[config.mk]
export PLATFORM = asap7
export DESIGN_NAME = timing_counter
export DESIGN_NICKNAME = d
export VERILOG_FILES = /design/src/rtl/timing_counter.sv
export SDC_FILE = /design/constraint.sdc
export NUM_CORES = 1
export LEC_CHECK = 0
export ABC_CLOCK_PERIOD_IN_PS = 747
export BUFFER_PORTS_ARGS = -buffer_cell BUFx2_ASAP7_75t_R
export CAP_MARGIN = 5
export CORE_ASPECT_RATIO = 1.25
export CORE_MARGIN = 1
export CORE_UTILIZATION = 48
export CORNER = WC
export DETAILED_ROUTE_END_ITERATION = 8
export GPL_TIMING_DRIVEN = 0
export PLACE_DENSITY_LB_ADDON = 0.1
export SLEW_MARGIN = 20
export SYNTH_ARGS = -nofsm -noshare
export SYNTH_HDL_FRONTEND = slang
export SYNTH_SLANG_ARGS = --single-unit
[constraint.sdc]
# times in ps, capacitances in fF
create_clock -name clk -period 747 [get_ports clk]
set_input_delay 0 -clock clk [delete_from_list [all_inputs] [get_ports clk]]
set_output_delay 0 -clock clk [all_outputs]
set_load 0.5 [all_outputs]
[src/rtl/timing_counter.sv]
// -----------------------------------------------------------------------------
// timing_counter
//
// Purpose:
//    Programmable modulo counter used as the building block of the VGA
//    horizontal (pixel) and vertical (line) timing chains. It counts up or
//    down over 0..limit. It provides clear, load and enable controls. A
//    combinational terminal-count output lets one counter enable the next.
//    NUM_CMP window comparators produce registered flags that stay aligned
//    with the count, for sync, blanking and active-video decode.
//
// Parameters:
//    BIT_WIDTH  width of count, limit, load and window values
//    NUM_CMP    number of independent window comparators
//
// Ports:
//    clk        rising-edge clock
//    rst_n      asynchronous active-low reset
//    en         count enable; one step per cycle while high
//    clr        synchronous clear to 0 (highest priority)
//    load       synchronous load of load_val
//    load_val   value loaded when load is high
//    dir        1 = count up, 0 = count down
//    limit      terminal value; count range is 0..limit
//    win_start  per-channel window start, channel i at [i*BIT_WIDTH +: BIT_WIDTH]
//    win_end    per-channel window end (inclusive), packed the same way
//    q          current count
//    tc         terminal count (combinational), for cascading
//    wrap       registered one-cycle pulse after an enabled wrap
//    in_win     registered per-channel window flags, aligned with q
// -----------------------------------------------------------------------------
module timing_counter #(
   parameter int BIT_WIDTH = 10,
   parameter int NUM_CMP   = 2
) (
   input  logic                           clk,
   input  logic                           rst_n,
   input  logic                           en,
   input  logic                           clr,
   input  logic                           load,
   input  logic [BIT_WIDTH-1:0]           load_val,
   input  logic                           dir,
   input  logic [BIT_WIDTH-1:0]           limit,
   input  logic [NUM_CMP*BIT_WIDTH-1:0]   win_start,
   input  logic [NUM_CMP*BIT_WIDTH-1:0]   win_end,
   output logic [BIT_WIDTH-1:0]           q,
   output logic                           tc,
   output logic                           wrap,
   output logic [NUM_CMP-1:0]             in_win
);

   logic [BIT_WIDTH-1:0] r_q;
   logic                 r_wrap;
   logic [NUM_CMP-1:0]   r_in_win;

   logic [BIT_WIDTH-1:0] w_q_next;
   logic                 w_tc;
   logic                 w_wrap_next;
   logic [NUM_CMP-1:0]   w_in_win_next;

   // Terminal count uses the live en, dir and limit. A downstream counter
   // can therefore take this as its enable with no extra cycle of delay.
   assign w_tc = en & (dir ? (r_q >= limit) : (r_q == '0));

   // Next-count selection. The >= test makes a count that was loaded above
   // limit return to 0 on the next up step instead of running past limit.
   always_comb begin
      w_q_next = r_q;
      if (clr) begin
         w_q_next = '0;
      end else if (load) begin
         w_q_next = load_val;
      end else if (en) begin
         if (dir) begin
            w_q_next = (r_q >= limit) ? '0 : r_q + 1'b1;
         end else begin
            w_q_next = (r_q == '0) ? limit : r_q - 1'b1;
         end
      end
   end

   // An enabled wrap occurs only when clr and load do not override the step.
   assign w_wrap_next = w_tc & ~clr & ~load;

   // The comparators evaluate the next count. The registered flag therefore
   // changes on the same edge as q.
   generate
      for (genvar gi = 0; gi < NUM_CMP; gi++) begin : g_cmp
         logic [BIT_WIDTH-1:0] w_start;
         logic [BIT_WIDTH-1:0] w_end;

         assign w_start = win_start[gi*BIT_WIDTH +: BIT_WIDTH];
         assign w_end   = win_end[gi*BIT_WIDTH +: BIT_WIDTH];

         // When start > end, the window straddles the wrap point of the count.
         assign w_in_win_next[gi] = (w_start <= w_end)
                                  ? ((w_q_next >= w_start) && (w_q_next <= w_end))
                                  : ((w_q_next >= w_start) || (w_q_next <= w_end));
      end
   endgenerate

   always_ff @(posedge clk or negedge rst_n) begin
      if (!rst_n) begin
         r_q      <= '0;
         r_wrap   <= 1'b0;
         r_in_win <= '0;
      end else begin
         r_q      <= w_q_next;
         r_wrap   <= w_wrap_next;
         r_in_win <= w_in_win_next;
      end
   end

   assign q      = r_q;
   assign tc     = w_tc;
   assign wrap   = r_wrap;
   assign in_win = r_in_win;

endmodule

# == Yosys cells after proc, flatten, opt, wreduce, memory -nomap -nowiden ==
# Index checks and enable logic that the tools add are counted.
# W data, S select, Z words.
# word_totals
inputBits,66
regBits,13
out_inout_bits,14
wordCells,31
# op_classes
reduce_logical,5
n_bitwise,5
addsub,2
order_cmp,7
muxes,9
# ops
cell,count
$mux W10,6
$le A10 B10 Y1,4
$ge A10 B10 Y1,3
$add A10 B1 Y10 const B,1
$logic_not A10 Y1,1
$sub A10 B1 Y10 const B,1
$and A1 B1 Y1,3
$mux W1,3
$logic_and A1 B1 Y1,2
$logic_or A1 B1 Y1,2
$not A1 Y1,2

# == Logic depth before layout (Yosys ltp) ==
# Gate-level depths: netlist of run 1.
# depth
depth_word,9
ltp_mapped,12
depth_no_buf,10

# == Worst setup path after synthesis of run 1 ==
# No wires, ideal clock.
# synth_timing
kind,reg-to-reg
from,register r_q[9] (netlist: q[9])
to,register r_in_win[1] (netlist: in_win[1])
slack_ps,68.2
required_time_ps,734.8
path_buffers,0
path_stages_with_launch,10
setup_time_ps,12.2
period_less_slack_ps,678.8
arrival_time_ps,666.5
cell_sequence,DFFASRHQNx1 XOR2x2 OA211x2 AOI211x1 OA211x2 AOI211x1 XNOR2x2 OR4x1 OA211x2 MAJx2
# synth_via
elab_chain_len,9
word_cells_on_any_way,15
classes_between,2 x add/sub; 3 x order compare; 7 x mux; 3 x reduce/logical
# synth_rtl
item,line,source
start: declaration,52,logic [BIT_WIDTH-1:0] r_q;
start signal: assignment,108,r_q <= w_q_next;
"$sub A10 B1 Y10, or another cell as far along",77,w_q_next = (r_q == '0) ? limit : r_q - 1'b1;
"$mux W10, on equally long branches","77, 75",
$mux W10,74,if (dir) begin
$mux W10 (*),73,end else if (en) begin
$mux W10 (*),71,end else if (load) begin
$mux W10 (*),69,if (clr) begin
$ge A10 B10 Y1 or $le A10 B10 Y1 (tied branches),"97, 98",
$logic_or A1 B1 Y1 or $logic_and A1 B1 Y1 (tied branches),"98, 97",
$mux W1 (*),97,? ((w_q_next >= w_start) && (w_q_next <= w_end))
net w_in_win_next[1],59,logic [NUM_CMP-1:0] w_in_win_next;
end signal: assignment,110,r_in_win <= w_in_win_next;
end: declaration,54,logic [NUM_CMP-1:0] r_in_win;
# The timed path passes the listed nets; every way through them passes the cells marked *.

# == Worst setup path in the final report of run 1 ==
# layout_timing
from,register r_q[0] (netlist: q[0])
to,register r_in_win[0] (netlist: in_win[0])
# layout_via
elab_chain_len,9
word_cells_on_any_way,15
classes_between,2 x add/sub; 3 x order compare; 7 x mux; 3 x reduce/logical
# layout_rtl
item,line,source
"$sub A10 B1 Y10, or another cell as far along",77,
"$mux W10, on equally long branches","77, 75",
$mux W10 (*),74,
$mux W10 (*),73,
$mux W10 (*),71,
$mux W10 (*),69,
net w_q_next[4],56,logic [BIT_WIDTH-1:0] w_q_next;
$ge A10 B10 Y1 or $le A10 B10 Y1 (tied branches),"97, 98",
$logic_or A1 B1 Y1 or $logic_and A1 B1 Y1 (tied branches),"98, 97",
$mux W1 (*),97,
net w_in_win_next[0],59,
# Marks and branches as above.

==> results.py, run 1 <==
metrics = {
    "critical_path": {
        "worst-path-max-fanout": 10,
        "cp_cell_sequence": "BUFx4f > NAND3x1 > OR5x1 > OA211x2 > OR4x1 > OA22x2 > BUFx6f > XNOR2x2 > AND4x1 > AOI221x1 > OA211x2 > MAJx2",
        "slowest_delay_ps": 100,
        "startpoint_type": "register",
        "crit_path_start": "q[0]$_DFF_PN0_",
        "cp_data_required_time_ps": 803,
        "critical_path.slowest_cell": "OR5x1_ASAP7_75t_R",
        "regToRegStartpoint": "q[0]$_DFF_PN0_",
        "worstSetupEndpointType": "register",
        "crit_path_frequent_cell": "OA211x2_ASAP7_75t_R",
        "worst-setup-path-type": "reg2reg",
        "arrival_ps": 767,
    },
    "synth": {
        "mappedNetlistArea_sq_um": 41.7,
        "yosys_warnings": 1,
        "total_of_flip_flops_plus_latches_after_synthesis": 13,
        "synth.yosys.seq_area_share_pct": 11.8,
        "ys_top_cells_by_area": "XNOR2x2_ASAP7_75t_R 13%, DFFASRHQNx1_ASAP7_75t_R 12%, MAJx2_ASAP7_75t_R 7.2%",
        "synth_area_leader": "XNOR2x2_ASAP7_75t_R",
        "synthFlopType": "DFFASRHQNx1_ASAP7_75t_R",
        "gate_count_after_technology_mapping": 360,
        "synth.avg_cell_area_sq_um": 0.116,
        "share_of_synthesized_flip_flops_with_an_asynchronous_set_or_reset_pct": 100,
        "yosys.area.top_type_share_pct": 13.5,
        "synth_cell_types": 41,
    },
    "clock_network": {
        "tritoncts.num_buffers": 3,
        "htree_levels": 1,
        "clk_pin_slew_ps": 36,
        "tritoncts": "done",
        "numClockSinks": 13,
        "cts-root-buf": "BUFx2_ASAP7_75t_R",
        "clk-insertion-delay-late_ps": 60,
        "clock_tree.buffer_depth": 2,
        "cts_resized": 0,
    },
    "pwr": {
        "power.density_nw_per_um2": 1720,
        "leakage_nw": 547,
        "vdd_ir_max_mv": 0.540,
    },
    "timing": {
        "period_share_pct": 95.2,
        "finalHoldViolations": 0,
        "final-max-slew-violation-count": 0,
        "setup-violations-final": 0,
        "period_needed_ps": 711,
        "rsz0062_at_grt": "false",
        "clock.fmax_mhz": 1410,
        "worst_pin_slew_ps": 129,
        "worst_slack_ps": 36.1,
        "slew_hr_pct": 59.7,
        "fin_skew_ps": 5.02,
    },
    "floorplan": {
        "ioPinCount": 80,
        "placementRows": 38,
        "core_area_sq_um": 84.8,
        "area_enclosed_by_the_die_boundary_sq_um": 128,
        "fp.dieH_um": 12.4,
        "floorplan.initialDensity_pct": 49.2,
        "die_w_um": 10.3,
    },
    "final_layout": {
        "fin_nets": 528,
        "fillerInstances": 546,
        "antenna_cells": 0,
        "drive_above_1_share_pct": 52.9,
        "finish.utilization_pct": 60.2,
        "syn_to_final_growth_pct": 22.3,
    },
    "placed_design": {
        "place.detailed.hpwl_um": 842,
        "finalWeightedCongestion": 0.569,
        "pre_cts_ws_ps": -0.760,
        "buffer_ports.inserted": 78,
    },
    "grt": {
        "vias_in_the_first_global_route": 3677,
        "gr-usage-all-layers_pct": 9.50,
        "grt_start_max_net_pins": 14,
        "globalRoute.totalOverflow": 0,
        "grt_pass1_wl_mm": 1.61,
    },
    "route": {
        "first_iter_violations": 67,
        "drt_pre_antenna_iters": 3,
        "wl_m3_um": 528,
        "totalWireLength_um": 984,
        "vias_per_cell": 6.79,
        "routed-via-count": 3645,
        "wl_per_cell_um": 1.83,
        "ant_nets": 0,
        "drcViolationCount": 0,
        "wirelength_m2_um": 340,
        "m4_wirelength_um": 69,
    },
    "outcome": {
        "run_status": "finished clean",
    },
    "job": {
        "maxCapViolations": 0,
    },
    "worst_hold_path": {
        "hp-class": "in2async",
    },
}
==> repair_timing <==
item | in CTS | in global routing
setup buffers | 3 | 1
hold buffers | 3 | 0
hold endpoints to repair | 13 | 0
gates cloned | 0 | 0
pin swaps | 1 | 0
setup endpoints to repair | 2 | 1
==> synth_stat cells (all sizes together) (8+ instances only) <==
library cell   n
INV           58
XNOR2         37
MAJ           23
BUF           18
OA211         18
OA21          17
NAND2         16
AND2          15
NOR2          15
AO21          13
DFFASRHQN     13
OR2           13
OR3           12
AND3          11
AND4           9
OR4            8
==> sequential cells by signal, indices dropped and copies added, names as in the netlist <==
| register | count |
|---|---|
| q | 10 |
| in_win | 2 |
| wrap | 1 |
==> routing by layer <==
metal | vias to the layer above | track usage (%) | part of all wire, %
M2 | 1960 | 17.8 | 35
M6 | 0 | 0 | 0
M3 | 180 | 23.0 | 54
M4 | 40 | 1.86 | 7.0
M1 | 1465 | - | -
M5 | 0 | 2.95 | 4.6
M7 | - | 0 | 0
==> worst max-delay path: cells and delay by family (launching register included) <==
kind	cells	cell delay, ps
AOI/OAI and AO/OA	4	204
buffers and inverters	2	79
adders and majority gates	1	47
DFF	1	95
xor gates and xnor gates	1	45
and+or+nand+nor	4	234
==> cell families after synthesis <==
group,share of synthesized area (%)
AO/OA/AOI/OAI,29.9
adder cells (fa/ha/maj),7.24
XOR/XNOR,15.8
buffers and inverters,10.7
flip-flops,11.8
AND/OR/NAND/NOR,24.4
other,0.105
==> power by group <==
| group | total (mW) | leakage, nW | internal [mW] | switching, mW |
|---|---|---|---|---|
| combinational | 0.0643 | 516 | 0.0341 | 0.0296 |
| sequential | 0.0145 | 27.5 | 0.0136 | 0.000938 |
| clock | 0.00911 | 3.77 | 0.00422 | 0.00489 |
==> layout by cell type, fill, tap and decap left out, drive strengths merged, types with 5 or more instances in the layout <==
cell and n:
NAND2 16, XNOR2 37, AND3 11, MAJ 23, AO22 6, AO21 13
DFFASRHQN 13, AND4 9, TIEHI 13, OA211 18, NAND3 5, OR4 8
AO221 7, NOR2 15, OR2 13, AO32 6, BUF 107, OR3 12
OA21 17, AND2 15, INV 58
==> per-stage QoR <==
stage               total power, mW  instance area (sq um)  std cells  hold slack (ps)  TNS [ps]
detailed placement           0.0782                   50.1        526             14.1     -1.19
CTS                          0.0880                   50.9        536             5.27         0
global route                 0.0915                   51.0        537             7.55         0
finish                       0.0879                   51.0        537             7.04         0
global placement             0.0778                   50.1        526             13.3         0
floorplan                    0.0635                   42.2        372            -28.2         0
==> worst paths after layout <==
path | to | slack [ps] | depth (start not counted)
worst max-delay path | in_win[0]$_DFF_PN0_ | 36 | 12
worst min-delay path | in_win[0]$_DFF_PN0_ | 7 | 4
worst max register to register | in_win[0]$_DFF_PN0_ | 36 | 12
worst min register to register | q[1]$_DFF_PN0_ | 188 | 4
max in group asynchronous | q[4]$_DFF_PN0_ | 707 | 4
min in group clk | q[1]$_DFF_PN0_ | 9 | 3
==> final cells by class <==
cell class,count,area (sq um),area share [%]
Tie cell,13,0.569,1.11
Tap cell,76,2.22,4.35
Sequential cell,13,4.93,9.66
Timing Repair Buffer,85,6.27,12.3
Clock buffer,4,0.292,0.572
Multi-Input combinational cell,270,32.3,63.3
Buffer,18,1.88,3.69
Inverter,58,2.58,5.06
Power figures use the tool's default switching activity.
==> run 2, diff against run 1 <==
--- a/config.mk
+++ b/config.mk
@@ -5,11 +5,11 @@
 export SDC_FILE = /design/constraint.sdc
 export NUM_CORES = 1
 export LEC_CHECK = 0
-export ABC_CLOCK_PERIOD_IN_PS = 747
+export ABC_CLOCK_PERIOD_IN_PS = 590
 export BUFFER_PORTS_ARGS = -buffer_cell BUFx2_ASAP7_75t_R
 export CAP_MARGIN = 5
 export CORE_ASPECT_RATIO = 1.25
-export CORE_MARGIN = 1
+export CORE_MARGIN = 3
 export CORE_UTILIZATION = 48
 export CORNER = WC
 export DETAILED_ROUTE_END_ITERATION = 8
==> constraint.sdc (replaced) <==
# times in ps, capacitances in fF
create_clock -name clk -period 590 [get_ports clk]
set_input_delay 0 -clock clk [delete_from_list [all_inputs] [get_ports clk]]
set_output_delay 0 -clock clk [all_outputs]
set_load 0.5 [all_outputs]
==> results.py, run 2 (synthesized netlist as in run 1, its figures left out) <==
metrics = {
    "placed_design": {
        "finalWeightedCongestion": 0.582,
        "place.detailed.hpwl_um": 992,
        "buffer_ports.inserted": 78,
    },
    "pwr": {
        "p_total_uw": 118,
        "power_frac_comb_pct": 74.6,
        "power.density_nw_per_um2": 2200,
        "vdd_ir_max_mv": 0.735,
        "power_frac_clock_pct": 9.9,
        "leakage_nw": 599,
        "share_seq_of_total_power_pct": 15.4,
        "cellInternalPower_uw": 70.7,
        "net-switching-power_uw": 47.1,
        "swShare_pct": 39.8,
    },
    "timing": {
        "setup-tns-final_ps": -159,
        "period_share_pct": 114,
        "period_needed_ps": 670,
        "finalHoldViolations": 0,
        "fin_skew_ps": 5.22,
        "worst_slack_ps": -80.2,
        "setup-violations-final": 2,
        "worst_pin_slew_ps": 126,
        "whs_ps": 3.31,
        "rsz0062_at_grt": "true",
        "slew_hr_pct": 60.7,
        "clock.fmax_mhz": 1490,
        "final-max-slew-violation-count": 0,
    },
    "grt": {
        "grt_start_max_net_pins": 14,
        "vias_in_the_first_global_route": 3722,
        "gr-usage-all-layers_pct": 5.80,
        "grt_pass1_wl_mm": 1.78,
        "globalRoute.totalOverflow": 0,
    },
    "clock_network": {
        "numClockSinks": 13,
        "clk_pin_slew_ps": 37,
        "clk-insertion-delay-late_ps": 62,
        "tritoncts.num_buffers": 3,
        "clock_tree.buffer_depth": 2,
        "tritoncts": "done",
        "cts-root-buf": "BUFx2_ASAP7_75t_R",
        "htree_levels": 1,
    },
    "final_layout": {
        "syn_to_final_growth_pct": 28.9,
        "drive_above_1_share_pct": 56.3,
        "layout_commonest_cell": "BUFx2_ASAP7_75t_R",
        "largest_register_ffs": 10,
        "final_cell_mix": "111 x BUFx2_ASAP7_75t_R, 55 x INVx1_ASAP7_75t_R, 35 x XNOR2x2_ASAP7_75t_R",
        "fin_nets": 557,
        "antenna_cells": 0,
        "finish.utilization_pct": 65.1,
    },
    "worst_hold_path": {
        "hp-class": "in2async",
    },
    "route": {
        "ant_nets": 0,
        "drcViolationCount": 0,
        "wl_m3_um": 573,
        "m4_wirelength_um": 160,
        "vias_per_cell": 6.86,
        "wl_per_cell_um": 2.09,
        "first_iter_violations": 98,
        "totalWireLength_mm": 1.18,
        "drt_pre_antenna_iters": 4,
        "routed-via-count": 3869,
        "wirelength_m2_um": 358,
    },
    "critical_path": {
        "cp_data_required_time_ps": 648,
        "slowest_delay_ps": 104,
        "critical_path.slowest_cell": "DFFASRHQNx1_ASAP7_75t_R",
        "cp_cell_sequence": "BUFx6f > OA211x2 > AO221x1 > OA222x2 > OAI21x1 > OR3x1 > AND4x1 > BUFx6f > XNOR2x2 > OR4x1 > OA211x2 > MAJx2",
        "regToRegStartpoint": "q[3]$_DFF_PN0_",
        "startpoint_type": "register",
        "r2r-end": "in_win[0]$_DFF_PN0_",
        "worst-setup-path-type": "reg2reg",
        "worst-path-max-fanout": 8,
        "worstSetupEndpointType": "register",
        "r2r_setup_slack_ps": -80,
        "arrival_ps": 728,
        "r2r_cells": 12,
    },
    "outcome": {
        "run_status": "finished with violations",
        "violated_checks": "negative setup slack",
    },
    "floorplan": {
        "floorplan.initialDensity_pct": 50.5,
        "ioPinCount": 80,
        "fp.dieH_um": 16.4,
        "placementRows": 37,
        "area_enclosed_by_the_die_boundary_sq_um": 235,
        "core_area_sq_um": 82.5,
        "die_w_um": 14.3,
    },
    "job": {
        "maxCapViolations": 0,
    },
}
run 2: worst max-delay path, delay by kind of cell (launching register included):
family | cells | cell delay [ps]
AOI/OAI and AO/OA | 5 | 249
adders and majority gates | 1 | 44
buffers and inverters | 2 | 75
and+or+nand+nor | 3 | 137
DFF | 1 | 104
xor gates and xnor gates | 1 | 54
run 2: final cells by class:
class,instances,area (sq um)
plain buffers,15,1.79
clock buffers,4,0.292
fillers,536,28.8
inverters,58,2.58
multi-input cells,270,32.5
flip-flops and latches,13,4.93
well taps,74,2.16
tie cells,13,0.569
repair buffers,117,8.95
run 2: how the worst max path moves through the flow:
stage | start | end | slack (ps) | depth (start not counted)
6_report | q[3]$_DFF_PN0_ | in_win[0]$_DFF_PN0_ | -80 | 12
5_1_grt | q[0]$_DFF_PN0_ | in_win[1]$_DFF_PN0_ | -96 | 13
4_1_cts | q[3]$_DFF_PN0_ | in_win[1]$_DFF_PN0_ | -76 | 12
3_5_place_dp | q[9]$_DFF_PN0_ | in_win[1]$_DFF_PN0_ | -131 | 9
3_3_place_gp | q[9]$_DFF_PN0_ | in_win[0]$_DFF_PN0_ | -136 | 9
2_1_floorplan | q[9]$_DFF_PN0_ | in_win[1]$_DFF_PN0_ | -71 | 9
run 2: repair_timing:
action / 4_1_cts / 5_1_grt
pin swaps: 26 / 14
gates resized for setup: 13 / 0
gates cloned: 1 / 0
endpoints found under the hold margin: 14 / 0
endpoints found under the setup margin: 2 / 2
setup buffers: 31 / 3
hold buffers: 4 / 0
run 2: power by group through the flow:
stage          registers, mW  clock network (mW)  logic [mW]
2_1_floorplan         0.0187                   0      0.0616
3_3_place_gp          0.0188                   0      0.0797
3_5_place_dp          0.0188                   0      0.0802
4_1_cts               0.0183              0.0119      0.0876
5_1_grt               0.0184              0.0125      0.0922
6_report              0.0183              0.0118      0.0884
run 2: metrics by stage:
| step | cells | worst slack, ps | cell area (sq um) |
|---|---|---|---|
| final | 564 | -80.2 | 53.7 |
| after global routing | 564 | -96.2 | 53.7 |
| after CTS | 561 | -76.3 | 53.5 |
| after detailed placement | 524 | -131 | 50.1 |
| after global placement | 524 | -136 | 50.1 |
| after floorplan | 372 | -71.5 | 42.2 |
run 2: layer usage:
layer,up-vias,GRT usage (%),part of all wire [%]
M2,2043,9.94,30
M3,251,12.7,49
M1,1522,-,-
M6,0,0,0
M5,0,2.71,7.3
M7,-,0,0
M4,53,2.80,14
==> run 3, diff against run 2 <==
--- a/config.mk
+++ b/config.mk
@@ -9,7 +9,6 @@
 export BUFFER_PORTS_ARGS = -buffer_cell BUFx2_ASAP7_75t_R
 export CAP_MARGIN = 5
 export CORE_ASPECT_RATIO = 1.25
-export CORE_MARGIN = 3
 export CORE_UTILIZATION = 48
 export CORNER = WC
 export DETAILED_ROUTE_END_ITERATION = 8
==> results.py, run 3 (synthesized netlist as in run 1, its figures left out) <==
metrics = {
    "outcome": {
        "run_status": "finished with violations",
        "violated_checks": "negative setup slack",
    },
    "clock_network": {
        "clk_pin_slew_ps": 38,
        "numClockSinks": 13,
        "tritoncts.num_buffers": 3,
        "htree_levels": 1,
        "clock_tree.buffer_depth": 2,
        "clk-insertion-delay-late_ps": 62,
        "tritoncts": "done",
        "cts-root-buf": "BUFx2_ASAP7_75t_R",
    },
    "critical_path": {
        "regToRegStartpoint": "q[3]$_DFF_PN0_",
        "worst-setup-path-type": "reg2reg",
        "startpoint_type": "register",
        "cp_data_required_time_ps": 624,
        "crit_path_start": "q[3]$_DFF_PN0_",
        "worst-path-max-fanout": 8,
        "r2r_cells": 12,
        "arrival_ps": 706,
        "worstSetupEndpointType": "register",
    },
    "floorplan": {
        "floorplan.initialDensity_pct": 49.2,
        "ioPinCount": 80,
        "placementRows": 38,
        "fp.dieH_um": 12.4,
        "die_w_um": 10.3,
        "area_enclosed_by_the_die_boundary_sq_um": 128,
        "core_area_sq_um": 84.8,
    },
    "pwr": {
        "p_total_uw": 125,
        "vdd_ir_max_mv": 0.769,
        "leakage_nw": 615,
        "power.density_nw_per_um2": 2280,
    },
    "placed_design": {
        "placed_cells": 526,
        "pre_cts_ws_ps": -144,
        "finalWeightedCongestion": 0.566,
        "place.detailed.hpwl_um": 836,
        "buffer_ports.inserted": 78,
    },
    "route": {
        "drcViolationCount": 0,
        "wl_per_cell_um": 1.82,
        "vias_per_cell": 6.67,
        "first_iter_violations": 94,
        "totalWireLength_mm": 1.04,
        "drt_pre_antenna_iters": 4,
        "routed-via-count": 3817,
        "ant_nets": 0,
    },
    "final_layout": {
        "drive_above_1_share_pct": 57.3,
        "layout_commonest_cell": "BUFx2_ASAP7_75t_R",
        "fin_cells": 572,
        "fillerInstances": 527,
        "antenna_cells": 0,
        "syn_to_final_growth_pct": 31.5,
        "largest_register_ffs": 10,
        "fin_nets": 563,
        "final_cell_mix": "115 x BUFx2_ASAP7_75t_R, 54 x INVx1_ASAP7_75t_R, 35 x XNOR2x2_ASAP7_75t_R",
    },
    "timing": {
        "final-max-slew-violation-count": 0,
        "fin_skew_ps": 5.43,
        "worst_pin_slew_ps": 125,
        "finalHoldViolations": 0,
        "period_share_pct": 114,
        "period_needed_ps": 672,
        "clock.fmax_mhz": 1490,
        "slew_hr_pct": 61.1,
        "whs_ps": 5.62,
        "rsz0062_at_grt": "true",
        "worst_slack_ps": -82.4,
        "setup-violations-final": 2,
    },
    "grt": {
        "grt_pass1_wl_mm": 1.67,
        "globalRoute.totalOverflow": 0,
        "gr-usage-all-layers_pct": 9.93,
        "vias_in_the_first_global_route": 3826,
        "grt_start_max_net_pins": 14,
    },
    "worst_hold_path": {
        "hp-class": "in2async",
    },
    "job": {
        "maxCapViolations": 0,
    },
}
run 3: worst max-delay path, stage by stage, from the launching register on:
cell and delay (ps):
DFFASRHQNx1_ASAP7_75t_R 105, BUFx6f_ASAP7_75t_R 42, OA211x2_ASAP7_75t_R 48, AO221x1_ASAP7_75t_R 47, OA222x2_ASAP7_75t_R 63, OAI21x1_ASAP7_75t_R 35, BUFx3_ASAP7_75t_R 37, OA21x2_ASAP7_75t_R 52
XNOR2x2_ASAP7_75t_R 62, AO21x1_ASAP7_75t_R 41, AOI211x1_ASAP7_75t_R 22, AO221x1_ASAP7_75t_R 48, MAJx2_ASAP7_75t_R 38
run 3: through the flow:
step                utilization (%)  instance area [sq um]  setup TNS (ps)
finish                         64.7                   54.8            -158
global route                   64.7                   54.8            -188
CTS                            64.5                   54.7            -154
detailed placement             59.1                   50.1            -287
global placement               59.1                   50.1            -277
floorplan                         -                   42.2            -143
run 3: area by class of cell:
type | instances | area [sq um] | area share [%]
plain buffers | 15 | 1.79 | 3.27
tie cells | 13 | 0.569 | 1.04
multi-input cells | 271 | 32.9 | 59.9
well taps | 76 | 2.22 | 4.04
inverters | 58 | 2.60 | 4.73
flip-flops and latches | 13 | 4.93 | 8.99
clock buffers | 4 | 0.423 | 0.771
repair buffers | 122 | 9.43 | 17.2
run 3: path summary, 6_finish.rpt:
check                                 endpoint  slack (ps)
min in group clk                q[8]$_DFF_PN0_          12
setup reg to reg           in_win[0]$_DFF_PN0_         -82
hold / removal                  q[7]$_DFF_PN0_           6
hold reg to reg                 q[1]$_DFF_PN0_         204
max in group asynchronous       q[9]$_DFF_PN0_         554
setup / recovery           in_win[0]$_DFF_PN0_         -82
run 3: repair_timing:
action | CTS | global route
endpoints found under the setup margin | 2 | 2
hold buffers | 4 | 0
endpoints found under the hold margin | 14 | 0
pin swaps | 31 | 11
resized for setup | 16 | 3
cloned | 1 | 0
setup buffers | 39 | 1
run 3: power breakdown:
part	switching [mW]	total (mW)	leakage, nW	internal [mW]
combinational	0.0406	0.0905	581	0.0493
clock	0.00666	0.0163	7.07	0.00960
sequential	0.000916	0.0181	27.5	0.0172
total	0.0482	0.125	615	0.0761
run 3: metal layers:
layer / part of all wire [%] / GRT usage, % / wire (um)
M4: 7.8 / 1.96 / 81
M6: 0 / 0 / 0
M7: 0 / 0 / 0
M5: 3.7 / 2.52 / 39
M3: 54 / 24.1 / 562
M2: 34 / 19.0 / 358
